`config.mk`:
```
export PLATFORM = asap7
export DESIGN_NAME = pattern_detect_0110
export DESIGN_NICKNAME = d
export VERILOG_FILES = /design/src/rtl/pattern_detect_0110.sv
export SDC_FILE = /design/constraint.sdc
export NUM_CORES = 1
export LEC_CHECK = 0
export BUFFER_PORTS_ARGS = -buffer_cell BUFx2_ASAP7_75t_R
export CAP_MARGIN = 5
export CORE_AREA = 3 3 7.1 7.3
export CORNER = WC
export CTS_CLUSTER_SIZE = 24
export DETAILED_ROUTE_END_ITERATION = 6
export DIE_AREA = 0 0 10.1 10.3
export SLEW_MARGIN = 20
export SYNTH_ARGS = -nofsm -noshare
export SYNTH_HDL_FRONTEND = slang
export SYNTH_SLANG_ARGS = --single-unit
```
`constraint.sdc`:
```
# times in ps, capacitances in fF
create_clock -name clk -period 288 [get_ports clk]
set_input_delay 57.6 -clock clk [delete_from_list [all_inputs] [get_ports clk]]
set_output_delay 57.6 -clock clk [all_outputs]
set_load 0.5 [all_outputs]
```
`src/rtl/pattern_detect_0110.sv`:
```
// Serial sequence detector: pulses z for one cycle whenever the last PATTERN_LEN sampled
// bits of x equal PATTERN (MSB oldest). Overlapping matches are optional.
module pattern_detect_0110 #(
  parameter int unsigned PATTERN_LEN = 4,
  parameter logic [15:0] PATTERN     = 16'b0110,
  parameter bit          OVERLAP     = 1'b1
) (
  output logic z,
  input  logic x,
  input  logic clk,
  input  logic rst
);

  if ((PATTERN_LEN < 2) || (PATTERN_LEN > 16)) begin : g_bad_len
    $error("pattern_detect_0110: PATTERN_LEN must be in 2..16");
  end

  localparam int unsigned             CntW   = $clog2(PATTERN_LEN + 1);
  localparam logic [PATTERN_LEN-1:0]  Target = PATTERN[PATTERN_LEN-1:0];
  localparam logic [CntW-1:0]         CntMax = CntW'(PATTERN_LEN);

  logic [PATTERN_LEN-1:0] hist_q, hist_d;
  logic [CntW-1:0]        cnt_q, cnt_d, cnt_inc;
  logic                   z_q;
  logic                   match;

  always_comb begin
    hist_d  = {hist_q[PATTERN_LEN-2:0], x};
    cnt_inc = (cnt_q == CntMax) ? CntMax : cnt_q + CntW'(1);
    // Zero-filled history is not data: only compare once a full window has been sampled.
    match   = (cnt_inc == CntMax) && (hist_d == Target);
    cnt_d   = (match && !OVERLAP) ? '0 : cnt_inc;
  end

  always_ff @(posedge clk or negedge rst) begin
    if (!rst) begin
      hist_q <= '0;
      cnt_q  <= '0;
      z_q    <= 1'b0;
    end else begin
      hist_q <= hist_d;
      cnt_q  <= cnt_d;
      z_q    <= match;
    end
  end

  assign z = z_q;

endmodule

```
After elaboration in Yosys (flattened, before gate mapping)
Index checks and enable logic that the tools add are counted.
Widths: inputs -> output; s select.
{"block": "word_totals", "elab_cells": 9, "register_bits": 7, "inputBits": 3, "output_inout_bits": 1}
{"block": "op_classes", "n_mux": 1, "add_sub_neg": 1, "reduce_logical": 1, "n_eq_ne": 3}
{"cell": "$eq 3x3->1 const B", "count": 2}
{"cell": "$eq 4x3->1 const B", "count": 1}
{"cell": "$add 3x1->3 const B", "count": 1}
{"cell": "$mux 3", "count": 1}
{"cell": "$logic_and 1x1->1", "count": 1}

Logic depth before layout (Yosys ltp)
Gate-level depths: netlist of run 1.
{"block": "depth", "depth_word": 4, "ltp_mapped": 3, "mapped_depth_nobuf": 3}

Worst setup path before layout of run 1
No wires, ideal clock.
{"block": "synth_timing", "kind": "reg-to-reg", "from": "register cnt_q[0]", "to": "register z_q (netlist: z)", "t_arrival_ps": 199.3, "required_time_ps": 254.0, "setup_slack_ps": 54.7, "period_less_slack_ps": 233.3, "setup_time_ps": 34.0, "stages_incl_launch_ff": 4, "path_buffers": 0, "cell_sequence": "DFFASRHQNx1 -> NOR2x2 -> AND2x4 -> OA21x2"}
{"block": "synth_between", "elab_chain_len": 4, "elab_cells_between_ends": 5, "classes_between": "add/sub: 1; eq/ne: 2; mux: 1; reduce/logical: 1"}
{"item": "start: declaration", "line_no": "23", "source": "logic [CntW-1:0] cnt_q, cnt_d, cnt_inc;"}
{"item": "start signal: assignment", "line_no": "42", "source": "cnt_q <= cnt_d;"}
{"item": "$add 3x1->3 or $eq 3x3->1 (tied branches)", "line_no": "29", "source": "cnt_inc = (cnt_q == CntMax) ? CntMax : cnt_q + CntW'(1);"}
{"item": "$mux 3 (*)", "line_no": "29"}
{"item": "$eq 3x3->1 (*)", "line_no": "31", "source": "match = (cnt_inc == CntMax) && (hist_d == Target);"}
{"item": "$logic_and 1x1->1 (*)", "line_no": "31"}
{"item": "net match", "line_no": "25", "source": "logic match;"}
{"item": "end signal: assignment", "line_no": "43", "source": "z_q <= match;"}
{"item": "end: declaration", "line_no": "24", "source": "logic z_q;"}
The timed path passes the listed nets; every way through them passes the cells marked *.

Final worst setup path of run 1
{"block": "layout_timing", "from": "register z_q (netlist: z)", "to": "output port z"}
{"item": "end: declaration", "line_no": "8", "source": "output logic z,"}
No word-level cell between the ends.

==> results by group, run 1 <==
Status
  – Status: finished, final reports clean

Critical path
  – Crit path DAT: 183 ps
  – FF-to-FF setup slack: 48 ps
  – Critical path class: register to output port
  – Reg2reg end: z
  – Crit end category: output port
  – RR Startpoint: cnt_q[0]
  – Worst R2R Path Depth: 3
  – Req. time, crit path: 230 ps
  – Maximum fanout along the worst path: 1
  – Startpoint Class: register

Global route
  – Total grt overflow: 0
  – Largest net degree at the start of global routing: 8
  – Global-route wire length before repair: 94 microns
  – GRT Total Usage: 0.00817
  – Vias in the first global route: about 200

Route
  – Number of DRC markers in iteration 0: 0
  – Via count: 198
  – Wirelength per Cell: 0.803 microns
  – Drt total wl: approximately 53 microns
  – Final ANT Viol Nets: 0
  – Drt drc: 0
  – Vias/cell: 3.00
  – Length of the first detailed-routing pass in iterations: 1

Min path
  – Hold EP: hist_q[0]
  – Hold_sp: x
  – Hold path depth: 1
  – Hold WC Path Type: input pin to register

Clock network
  – Postcts setup bufs: 0
  – # H-tree levels: 1
  – Clk Tree Root Cell: BUFx2
  – Num Clock Sinks: 7
  – Max Root-Sink Buffers: 2
  – CTS tree: built
  – Skew-Pair Late Insertion Delay: 53 ps
  – Clk slew on worst S/H paths: 23 ps
  – Num CTS Buffers: 3

Timing
  – Final Hold Fails: 0
  – Setup WS post-layout: about 47 ps
  – Final slew viol count: 0
  – RSZ-0062 raised after global routing: no
  – Fin crit share: 0.836
  – Slew HR: 0.742
  – Tmin final: 241 ps
  – Worst-Margin Slew: 82.6 ps
  – Max Clk Rate: slightly above 4 GHz
  – Final setup fails: 0
  – Final Skew: 1.87 ps
  – Setup TNS: 0 ps

Power and ir drop
  – Cell Pwr Density: 6480 mW/mm^2
  – Max VDD drop: ~1.3 mV
  – Static Leak: 0.0506 uW

Logic synthesis
  – Synth top area share: 0.652
  – Main combinational cell family by area after synthesis: simple AND/OR/NAND/NOR gates
  – Most area-consuming cells after synthesis: DFFASRHQNx1 (65%), OA21x2 (5.0%), INVx1 (4.3%)
  – Cell type with the largest total area after synthesis: DFFASRHQNx1
  – Mean post-synth cell area: between 0.15 and 0.2 sq um
  – Seq/Total Area, Yosys: 0.652
  – Adder-cell share of the synthesized area: 0
  – Netlist Area Pre-Place: a little over 4 sq um
  – Post-synthesis compound-gate area fraction: 0.0502
  – Mapped Cells: 22
  – Post-synthesis register bit count: 7
  – Simple-gate share of the synthesized area: 0.118
  – Xor/xnor share of the synthesized area: 0.0824
  – Distinct cells, synth: 11
  – Ys Warns: 1

Final layout
  – N_diodes: 0
  – Layout cell share with drive strength beyond 1: 0.417
  – P&R area growth vs syn: 42.3%
  – Nets: 40

Placed design
  – RD Place Congestion: approximately 0.43
  – I/O Buffers: 3
  – Setup WS pre-CTS: 47.5 ps
  – HPWL after detailed placement: 45.5 microns

Floorplan
  – Die Height: 10.3 microns
  – Die area: 104 sq um
  – Die X: 10.1 microns
  – Cell Rows: 15
  – Io pins: 4
  – Placeable Area: 16.4 sq um
  – Initial core utilization: 0.248

Job
  – Number of max-cap violations: 0
-- stage by stage --
stage          total power [uW]  hold slack (ps)  area, sq um  utilization  std cells
6_report                   37.5             7.66         5.79        0.353         66
5_1_grt                    38.9             4.86         5.79        0.353         66
4_1_cts                    37.8             6.74         5.79        0.353         66
3_5_place_dp               19.1             58.7         5.42        0.331         61
3_3_place_gp               19.1             58.4         5.42        0.331         61
2_1_floorplan              18.2             29.4         4.33            -         28
-- cell families after synthesis --
family | count (synthesis)
xor+xnor | 2
other cells | 1
simple gates | 4
buf+inv | 6
flops | 7
compound gates | 2
-- synthesized netlist by cell type --
cell type	instances
TIEHIx1	1
AND3x1	1
DFFASRHQNx1	7
INVx1	4
XNOR2x1	1
XOR2x2	1
OA21x2	2
AND4x1	1
AND2x4	1
INVx4	2
NOR2x2	1
-- registers in the layout (all words and copies together) (netlist names) --
signal / cells
cnt_q: 3
hist_q: 3
z: 1
-- cell usage in the layout, fill, tap and decap left out --
master       n
XOR2x2       1
DFFASRHQNx1  7
BUFx2        8
AND3x1       1
XNOR2x1      1
INVx4        2
TIEHIx1      7
AND2x4       1
AND4x1       1
OA21x2       2
INVx1        4
NOR2x2       1
-- report_power, final --
group / internal [uW] / total [uW] / switching, uW
registers: 16.4 / 16.8 / 0.382
clock network: 10.8 / 18.5 / 7.67
logic: 0.812 / 2.22 / 1.38
total: 28.0 / 37.5 / 9.43
-- worst max path at each step --
stage / depth (start not counted) / from / endpoint
global placement: 3 / cnt_q[0] / z
global route: 2 / z / z
CTS: 2 / z / z
finish: 2 / z / z
detailed placement: 3 / cnt_q[0] / z
floorplan: 3 / cnt_q[0] / z
-- critical path: stages (launching register included) --
cell and delay, ps:
DFFASRHQNx1 86, INVx1 17, BUFx2 27
-- repair_timing --
action                    in CTS  in global routing
hold endpoints to repair       4                  0
hold buffers                   1                  0
resized for setup              0                  0
-- cell type report --
class,count,area (sq um)
multi-input combinational,8,1.02
tap,30,0.875
tie,7,0.306
clock buffer,4,0.292
inverter,6,0.350
fill,90,10.6
timing repair buffer,4,0.292
sequential,7,2.65
-- per-layer routing --
metal,vias to the layer above,track usage,wire [microns]
M1,82,-,-
M2,108,0.0138,20
M3,6,0.0105,22
M4,2,0.00236,1
M5,0,0.0152,8
M6,0,0,0
M7,-,0,0
No activity file was read; power rests on OpenSTA's default activity.
==> inputs of run 2 (changes only) <==
==> constraint.sdc (replaced) <==
# times in ps, capacitances in fF
create_clock -name clk -period 240 [get_ports clk]
set_input_delay 48 -clock clk [delete_from_list [all_inputs] [get_ports clk]]
set_output_delay 48 -clock clk [all_outputs]
set_load 0.5 [all_outputs]
==> results by group, run 2 (synthesis results as in run 1) <==
Status
  – Status: finished, final reports clean

Route
  – Final ANT Viol Nets: 0 (unchanged)
  – DR WL M4: 0 microns (-100%)
  – Drt total wl: 58 microns (+9.4%)
  – M2 WL: 24 microns (+20%)
  – Vias/cell: 3.24 (+8.1%)
  – Routed wl M3: 23 microns (+4.5%)
  – Via count: 227 (+15%)
  – Drt drc: 0 (unchanged)
  – Length of the first detailed-routing pass in iterations: 1 (unchanged)
  – Number of DRC markers in iteration 0: 0 (unchanged)
  – Wirelength per Cell: 0.829 microns (+3.2%)

Critical path
  – Maximum fanout along the worst path: 4 (+3)
  – Slowest cell delay on critical path: 118 ps (+32 ps)
  – FF-to-FF setup slack: 2 ps (-47 ps)
  – RR Startpoint: cnt_q[0]
  – Worst path cell trace: BUFx3, XOR2x2
  – Crit path DAT: 264 ps (+81 ps)
  – Crit end category: register
  – Crit-path slowest cell: DFFASRHQNx1
  – Req. time, crit path: 266 ps (+36 ps)
  – Startpoint Class: register
  – Worst setup startpoint: cnt_q[0]
  – Critical path class: register to register

Floorplan
  – Die area: 104 sq um (unchanged)
  – Io pins: 4 (unchanged)
  – Die X: 10.1 microns (unchanged)
  – Die Height: 10.3 microns (unchanged)
  – Initial core utilization: 0.248 (unchanged)
  – Cell Rows: 15 (unchanged)
  – Placeable Area: 16.4 sq um (unchanged)

Min path
  – Hold WC Path Type: input pin to asynchronous set/reset pin

Timing
  – Final Hold Fails: 0 (unchanged)
  – RSZ-0062 raised after global routing: yes
  – Slew HR: 0.748 (+0.00641)
  – Tmin final: 238 ps
  – Worst-Margin Slew: 80.5 ps (-2.05 ps)
  – Max Clk Rate: 4.19 GHz
  – Fin crit share: 0.994
  – Hold WS: 13.1 ps (+5.45 ps)
  – Final Skew: 2.83 ps (+0.966 ps)
  – Final setup fails: 0 (unchanged)
  – Final slew viol count: 0 (unchanged)

Clock network
  – Num CTS Buffers: 3 (unchanged)
  – Max Root-Sink Buffers: 2 (unchanged)
  – Skew-Pair Late Insertion Delay: 53 ps (about the same)
  – Clk slew on worst S/H paths: 21 ps (about the same)
  – # H-tree levels: 1 (unchanged)
  – CTS tree: built
  – Num Clock Sinks: 7 (unchanged)
  – Clk Tree Root Cell: BUFx2

Power and ir drop
  – Max VDD drop: 1.93 mV (+50%)
  – Cell Pwr Density: 7360 mW/mm^2 (+14%)
  – Static Leak: 0.0594 uW (+17%)

Global route
  – GRT Total Usage: 0.00857 (+0.000395)
  – Vias in the first global route: 205 (+2.0%)
  – GR Util M3: 0.0111 (+0.000567)
  – Total grt overflow: 0 (unchanged)
  – Global-route wire length before repair: 95 microns (+1.1%)
  – Top Usage Layer GRT: M5
  – GR Layer Usage M2: 0.0138 (unchanged)
  – M4 Use GR: 0.00236 (unchanged)
  – Largest net degree at the start of global routing: 8 (unchanged)

Final layout
  – N_diodes: 0 (unchanged)
  – Most frequent cells in the layout: BUFx2 (9), DFFASRHQNx1 (7), TIEHIx1 (7), INVx1 (4), BUFx3 (3)
  – Nets: 44 (+10%)
  – Commonest non-fill, non-tap cell in the layout: BUFx2
  – Layout cell share with drive strength beyond 1: 0.475 (+0.0583)
  – P&R area growth vs syn: 50.5%
  – Cell area after layout: 6.12 sq um (+5.8%)
  – Fillers: 84 (-6.7%)

Placed design
  – RD Place Congestion: 0.430 (unchanged)
  – HPWL after detailed placement: 45.9 microns (+0.88%)
  – I/O Buffers: 3 (unchanged)
  – DP Area: 5.50 sq um (+1.3%)

Job
  – Number of max-cap violations: 0 (unchanged)
==> run 2: cell types whose count changed in the layout (fill, tap and decap cells not counted), sizes merged <==
cell  delta
BUF      +4
==> run 2: worst max-delay path, delay by kind of cell, from the launching register on <==
| kind | cells | cell delay, ps |
|---|---|---|
| buf+inv | 1 | 45 |
| flops | 1 | 118 |
| xor+xnor | 1 | 48 |
==> run 2: per-layer routing <==
| metal | up-vias | part of all wire |
|---|---|---|
| M7 | - | 0 |
| M6 | 0 | 0 |
| M5 | 0 | 0.17 |
| M4 | 4 | 0 |
| M3 | 6 | 0.40 |
| M2 | 127 | 0.41 |
| M1 | 90 | - |
==> run 2: power by group <==
| part | leakage, uW | switching, uW | total (uW) | internal (uW) |
|---|---|---|---|---|
| combinational | 0.0396 | 1.66 | 2.87 | 1.17 |
| sequential | 0.0161 | 0.461 | 20.1 | 19.7 |
| clock | 0.00377 | 9.04 | 22.1 | 13.0 |
==> run 2: layout make-up <==
class	count	area, sq um	area share
clock buffer	4	0.292	0.0476
multi-input combinational	8	1.02	0.167
inverter	6	0.350	0.0571
tie	7	0.306	0.0500
tap	30	0.875	0.143
timing repair buffer	8	0.627	0.102
sequential	7	2.65	0.433
==> run 2: metrics by stage <==
step	cells	worst slack [ps]	utilization	setup TNS (ps)	total power [uW]
floorplan	28	6.69	-	0	21.8
global placement	62	0.833	0.335	0	22.9
detailed placement	62	-0.377	0.335	-0.377	22.9
CTS	69	0.247	0.367	0	45.5
global route	70	-1.23	0.373	-2.27	46.5
finish	70	1.52	0.373	0	45.1
==> run 2: final timing paths <==
check / endpoint / cells past startpoint
max: cnt_q[1] / 2
min: hist_q[1] / 2
max reg2reg: cnt_q[1] / 2
min reg2reg: hist_q[1] / 1
max in group asynchronous: cnt_q[2] / 2
min in group clk: hist_q[0] / 2
==> run 2: what timing repair did <==
action                     in CTS  in global routing
setup endpoints to repair       1                  2
hold endpoints to repair        8                  0
gates resized for setup         0                  1
pin swaps                       1                  2
cloned                          0                  0
hold buffers                    2                  0
setup buffers                   1                  1
==> inputs of run 3 (changes only) <==
--- a/config.mk
+++ b/config.mk
@@ -12,6 +12,7 @@
 export CTS_CLUSTER_SIZE = 24
 export DETAILED_ROUTE_END_ITERATION = 6
 export DIE_AREA = 0 0 10.1 10.3
+export RECOVER_POWER = 25
 export SLEW_MARGIN = 20
 export SYNTH_ARGS = -nofsm -noshare
 export SYNTH_HDL_FRONTEND = slang
==> constraint.sdc (replaced) <==
# times in ps, capacitances in fF
create_clock -name clk -period 220 [get_ports clk]
set_input_delay 44 -clock clk [delete_from_list [all_inputs] [get_ports clk]]
set_output_delay 44 -clock clk [all_outputs]
set_load 0.5 [all_outputs]
==> results by group, run 3 (synthesis results as in run 1) <==
Power and ir drop
  – Sequential Power Share: 0.440 (-0.007)
  – Cell Int Power: 37.1 uW (+9.6%)
  – Sw frac: 0.254 (+0.00628)
  – Max VDD drop: 1.40 mV (-28%)
  – Clock network power share: 0.491 (+0.002)
  – Total power: 49.8 uW (+11%)
  – Static Leak: 0.0670 uW (+13%)
  – Cell Pwr Density: 7850 mW/mm^2 (+6.7%)
  – Sw power: 12.7 uW (+13%)
  – Logic pwr share: 0.068 (+0.004)

Timing
  – Setup WS post-layout: -13.9 ps (-15.4 ps)
  – Max Clk Rate: 4.28 GHz (+2.0%)
  – Final slew viol count: 0 (unchanged)
  – Fin crit share: 1.06 (+0.0695)
  – Tmin final: 234 ps (-4.59 ps)
  – RSZ-0062 raised after global routing: yes
  – Final Hold Fails: 0 (unchanged)
  – Final Skew: 2.27 ps (-0.562 ps)
  – Worst-Margin Slew: 72.6 ps (-7.90 ps)
  – Final setup fails: 5 (+5)
  – Slew HR: 0.773 (+0.0247)

Status
  – Violated checks: setup timing
  – Status: finished with violations

Global route
  – Total grt overflow: 0 (unchanged)
  – Global-route wire length before repair: 117 microns (+23%)
  – Largest net degree at the start of global routing: 8 (unchanged)
  – Vias in the first global route: 264 (+29%)
  – GRT Total Usage: 0.00949 (+0.000921)

Floorplan
  – Io pins: 4 (unchanged)
  – Placeable Area: 16.4 sq um (unchanged)
  – Initial core utilization: 0.248 (unchanged)
  – Die X: 10.1 microns (unchanged)
  – Die Height: 10.3 microns (unchanged)
  – Cell Rows: 15 (unchanged)
  – Die area: 104 sq um (unchanged)

Clock network
  – Num Clock Sinks: 7 (unchanged)
  – Clk Tree Root Cell: BUFx2
  – CTS tree: built
  – Max Root-Sink Buffers: 2 (unchanged)
  – Skew-Pair Late Insertion Delay: 53 ps (about the same)
  – # H-tree levels: 1 (unchanged)
  – Num CTS Buffers: 3 (unchanged)
  – Clk slew on worst S/H paths: 22 ps (about the same)

Critical path
  – Worst path cell trace: BUFx3, XOR2x2
  – Slowest cell delay on critical path: 114 ps (-4 ps)
  – Crit end category: register
  – Crit path DAT: 260 ps (-4 ps)
  – Crit-path slowest cell: DFFASRHQNx1
  – Req. time, crit path: 246 ps (-20 ps)
  – Startpoint Class: register
  – Maximum fanout along the worst path: 3 (-1)
  – Critical path class: register to register

Final layout
  – Most frequent cells in the layout: BUFx2 (10), DFFASRHQNx1 (7), TIEHIx1 (7), INVx1 (4), BUFx3 (3)
  – Cell area after layout: 6.34 sq um (+3.6%)
  – P&R area growth vs syn: 55.9%
  – Finished Core Util: 0.387 (+0.0133)
  – Commonest non-fill, non-tap cell in the layout: BUFx2
  – Nets: 46 (+4.5%)
  – Layout cell share with drive strength beyond 1: 0.500 (+0.0250)
  – Non-Filler Instances: 72 (+2.9%)
  – N_diodes: 0 (unchanged)

Route
  – Length of the first detailed-routing pass in iterations: 2 (+1)
  – Wirelength per Cell: 0.875 microns (+5.6%)
  – Via count: 244 (+7.5%)
  – Final ANT Viol Nets: 0 (unchanged)
  – Vias/cell: 3.39 (+4.5%)
  – Number of DRC markers in iteration 0: 5 (+5)
  – Drt total wl: 63 microns (+8.6%)
  – Drt drc: 0 (unchanged)

Min path
  – Hold WC Path Type: input pin to asynchronous set/reset pin

Placed design
  – Placed insts: 64 (+3.2%)
  – RD Place Congestion: 0.446 (+3.6%)
  – DP Area: 5.64 sq um (+2.7%)
  – I/O Buffers: 3 (unchanged)
  – HPWL after detailed placement: 50.5 microns (+10%)

Job
  – Number of max-cap violations: 0 (unchanged)
-- run 3: final cells by class --
type                            count  area (sq um)
Inverter                            6         0.350
Multi-Input combinational cell      8          1.02
Tie cell                            7         0.306
Fill cell                          95          10.1
Clock buffer                        4         0.292
Sequential cell                     7          2.65
Timing Repair Buffer               10         0.846
Tap cell                           30         0.875
-- run 3: what timing repair did --
action	4_1_cts	5_1_grt
setup buffers	2	0
setup endpoints to repair	4	5
resized for setup	2	0
pin swaps	2	0
hold endpoints to repair	8	0
hold buffers	2	0
-- run 3: path summary, 6_finish.rpt --
| path | from | end | slack (ps) | cells after the start |
|---|---|---|---|---|
| setup / recovery | cnt_q[1] | cnt_q[1] | -14 | 2 |
| hold / removal | rst | hist_q[1] | 8 | 2 |
| setup reg to reg | cnt_q[1] | cnt_q[1] | -14 | 2 |
| hold reg to reg | hist_q[0] | hist_q[1] | 81 | 1 |
| max in group asynchronous | rst | cnt_q[1] | 194 | 2 |
| min in group clk | x | hist_q[0] | 18 | 2 |
-- run 3: power groups by stage --
stage          combinational (uW)  sequential [uW]  clock (uW)
5_1_grt                      3.72             21.9        26.4
3_3_place_gp                 2.85             22.4           0
2_1_floorplan                1.41             22.4           0
4_1_cts                      3.45             21.9        24.8
3_5_place_dp                 2.92             22.4           0
6_report                     3.40             21.9        24.5
-- run 3: metrics by stage --
stage / setup slack [ps] / setup TNS (ps) / hold WS, ps
2_1_floorplan: -12.8 / -12.8 / 15.8
3_3_place_gp: -19.4 / -44.1 / 45.0
3_5_place_dp: -22.5 / -51.7 / 45.2
4_1_cts: -15.6 / -59.6 / 9.27
5_1_grt: -18.6 / -82.3 / 8.38
6_report: -13.9 / -51.0 / 8.28
-- run 3: per-layer routing --
layer / routed length [microns] / global-route usage / vias up
M6: 0 / 0 / 0
M3: 24 / 0.0130 / 9
M5: 1 / 0.00456 / 0
M1: - / - / 95
M4: 8 / 0.0114 / 3
M2: 28 / 0.0192 / 137
M7: 0 / 0 / -
-- run 3: worst max-delay path: cells and delay by family (launching register included) --
kind | cells | cell delay, ps
XOR/XNOR | 1 | 47
flip-flops | 1 | 114
buffers and inverters | 1 | 45
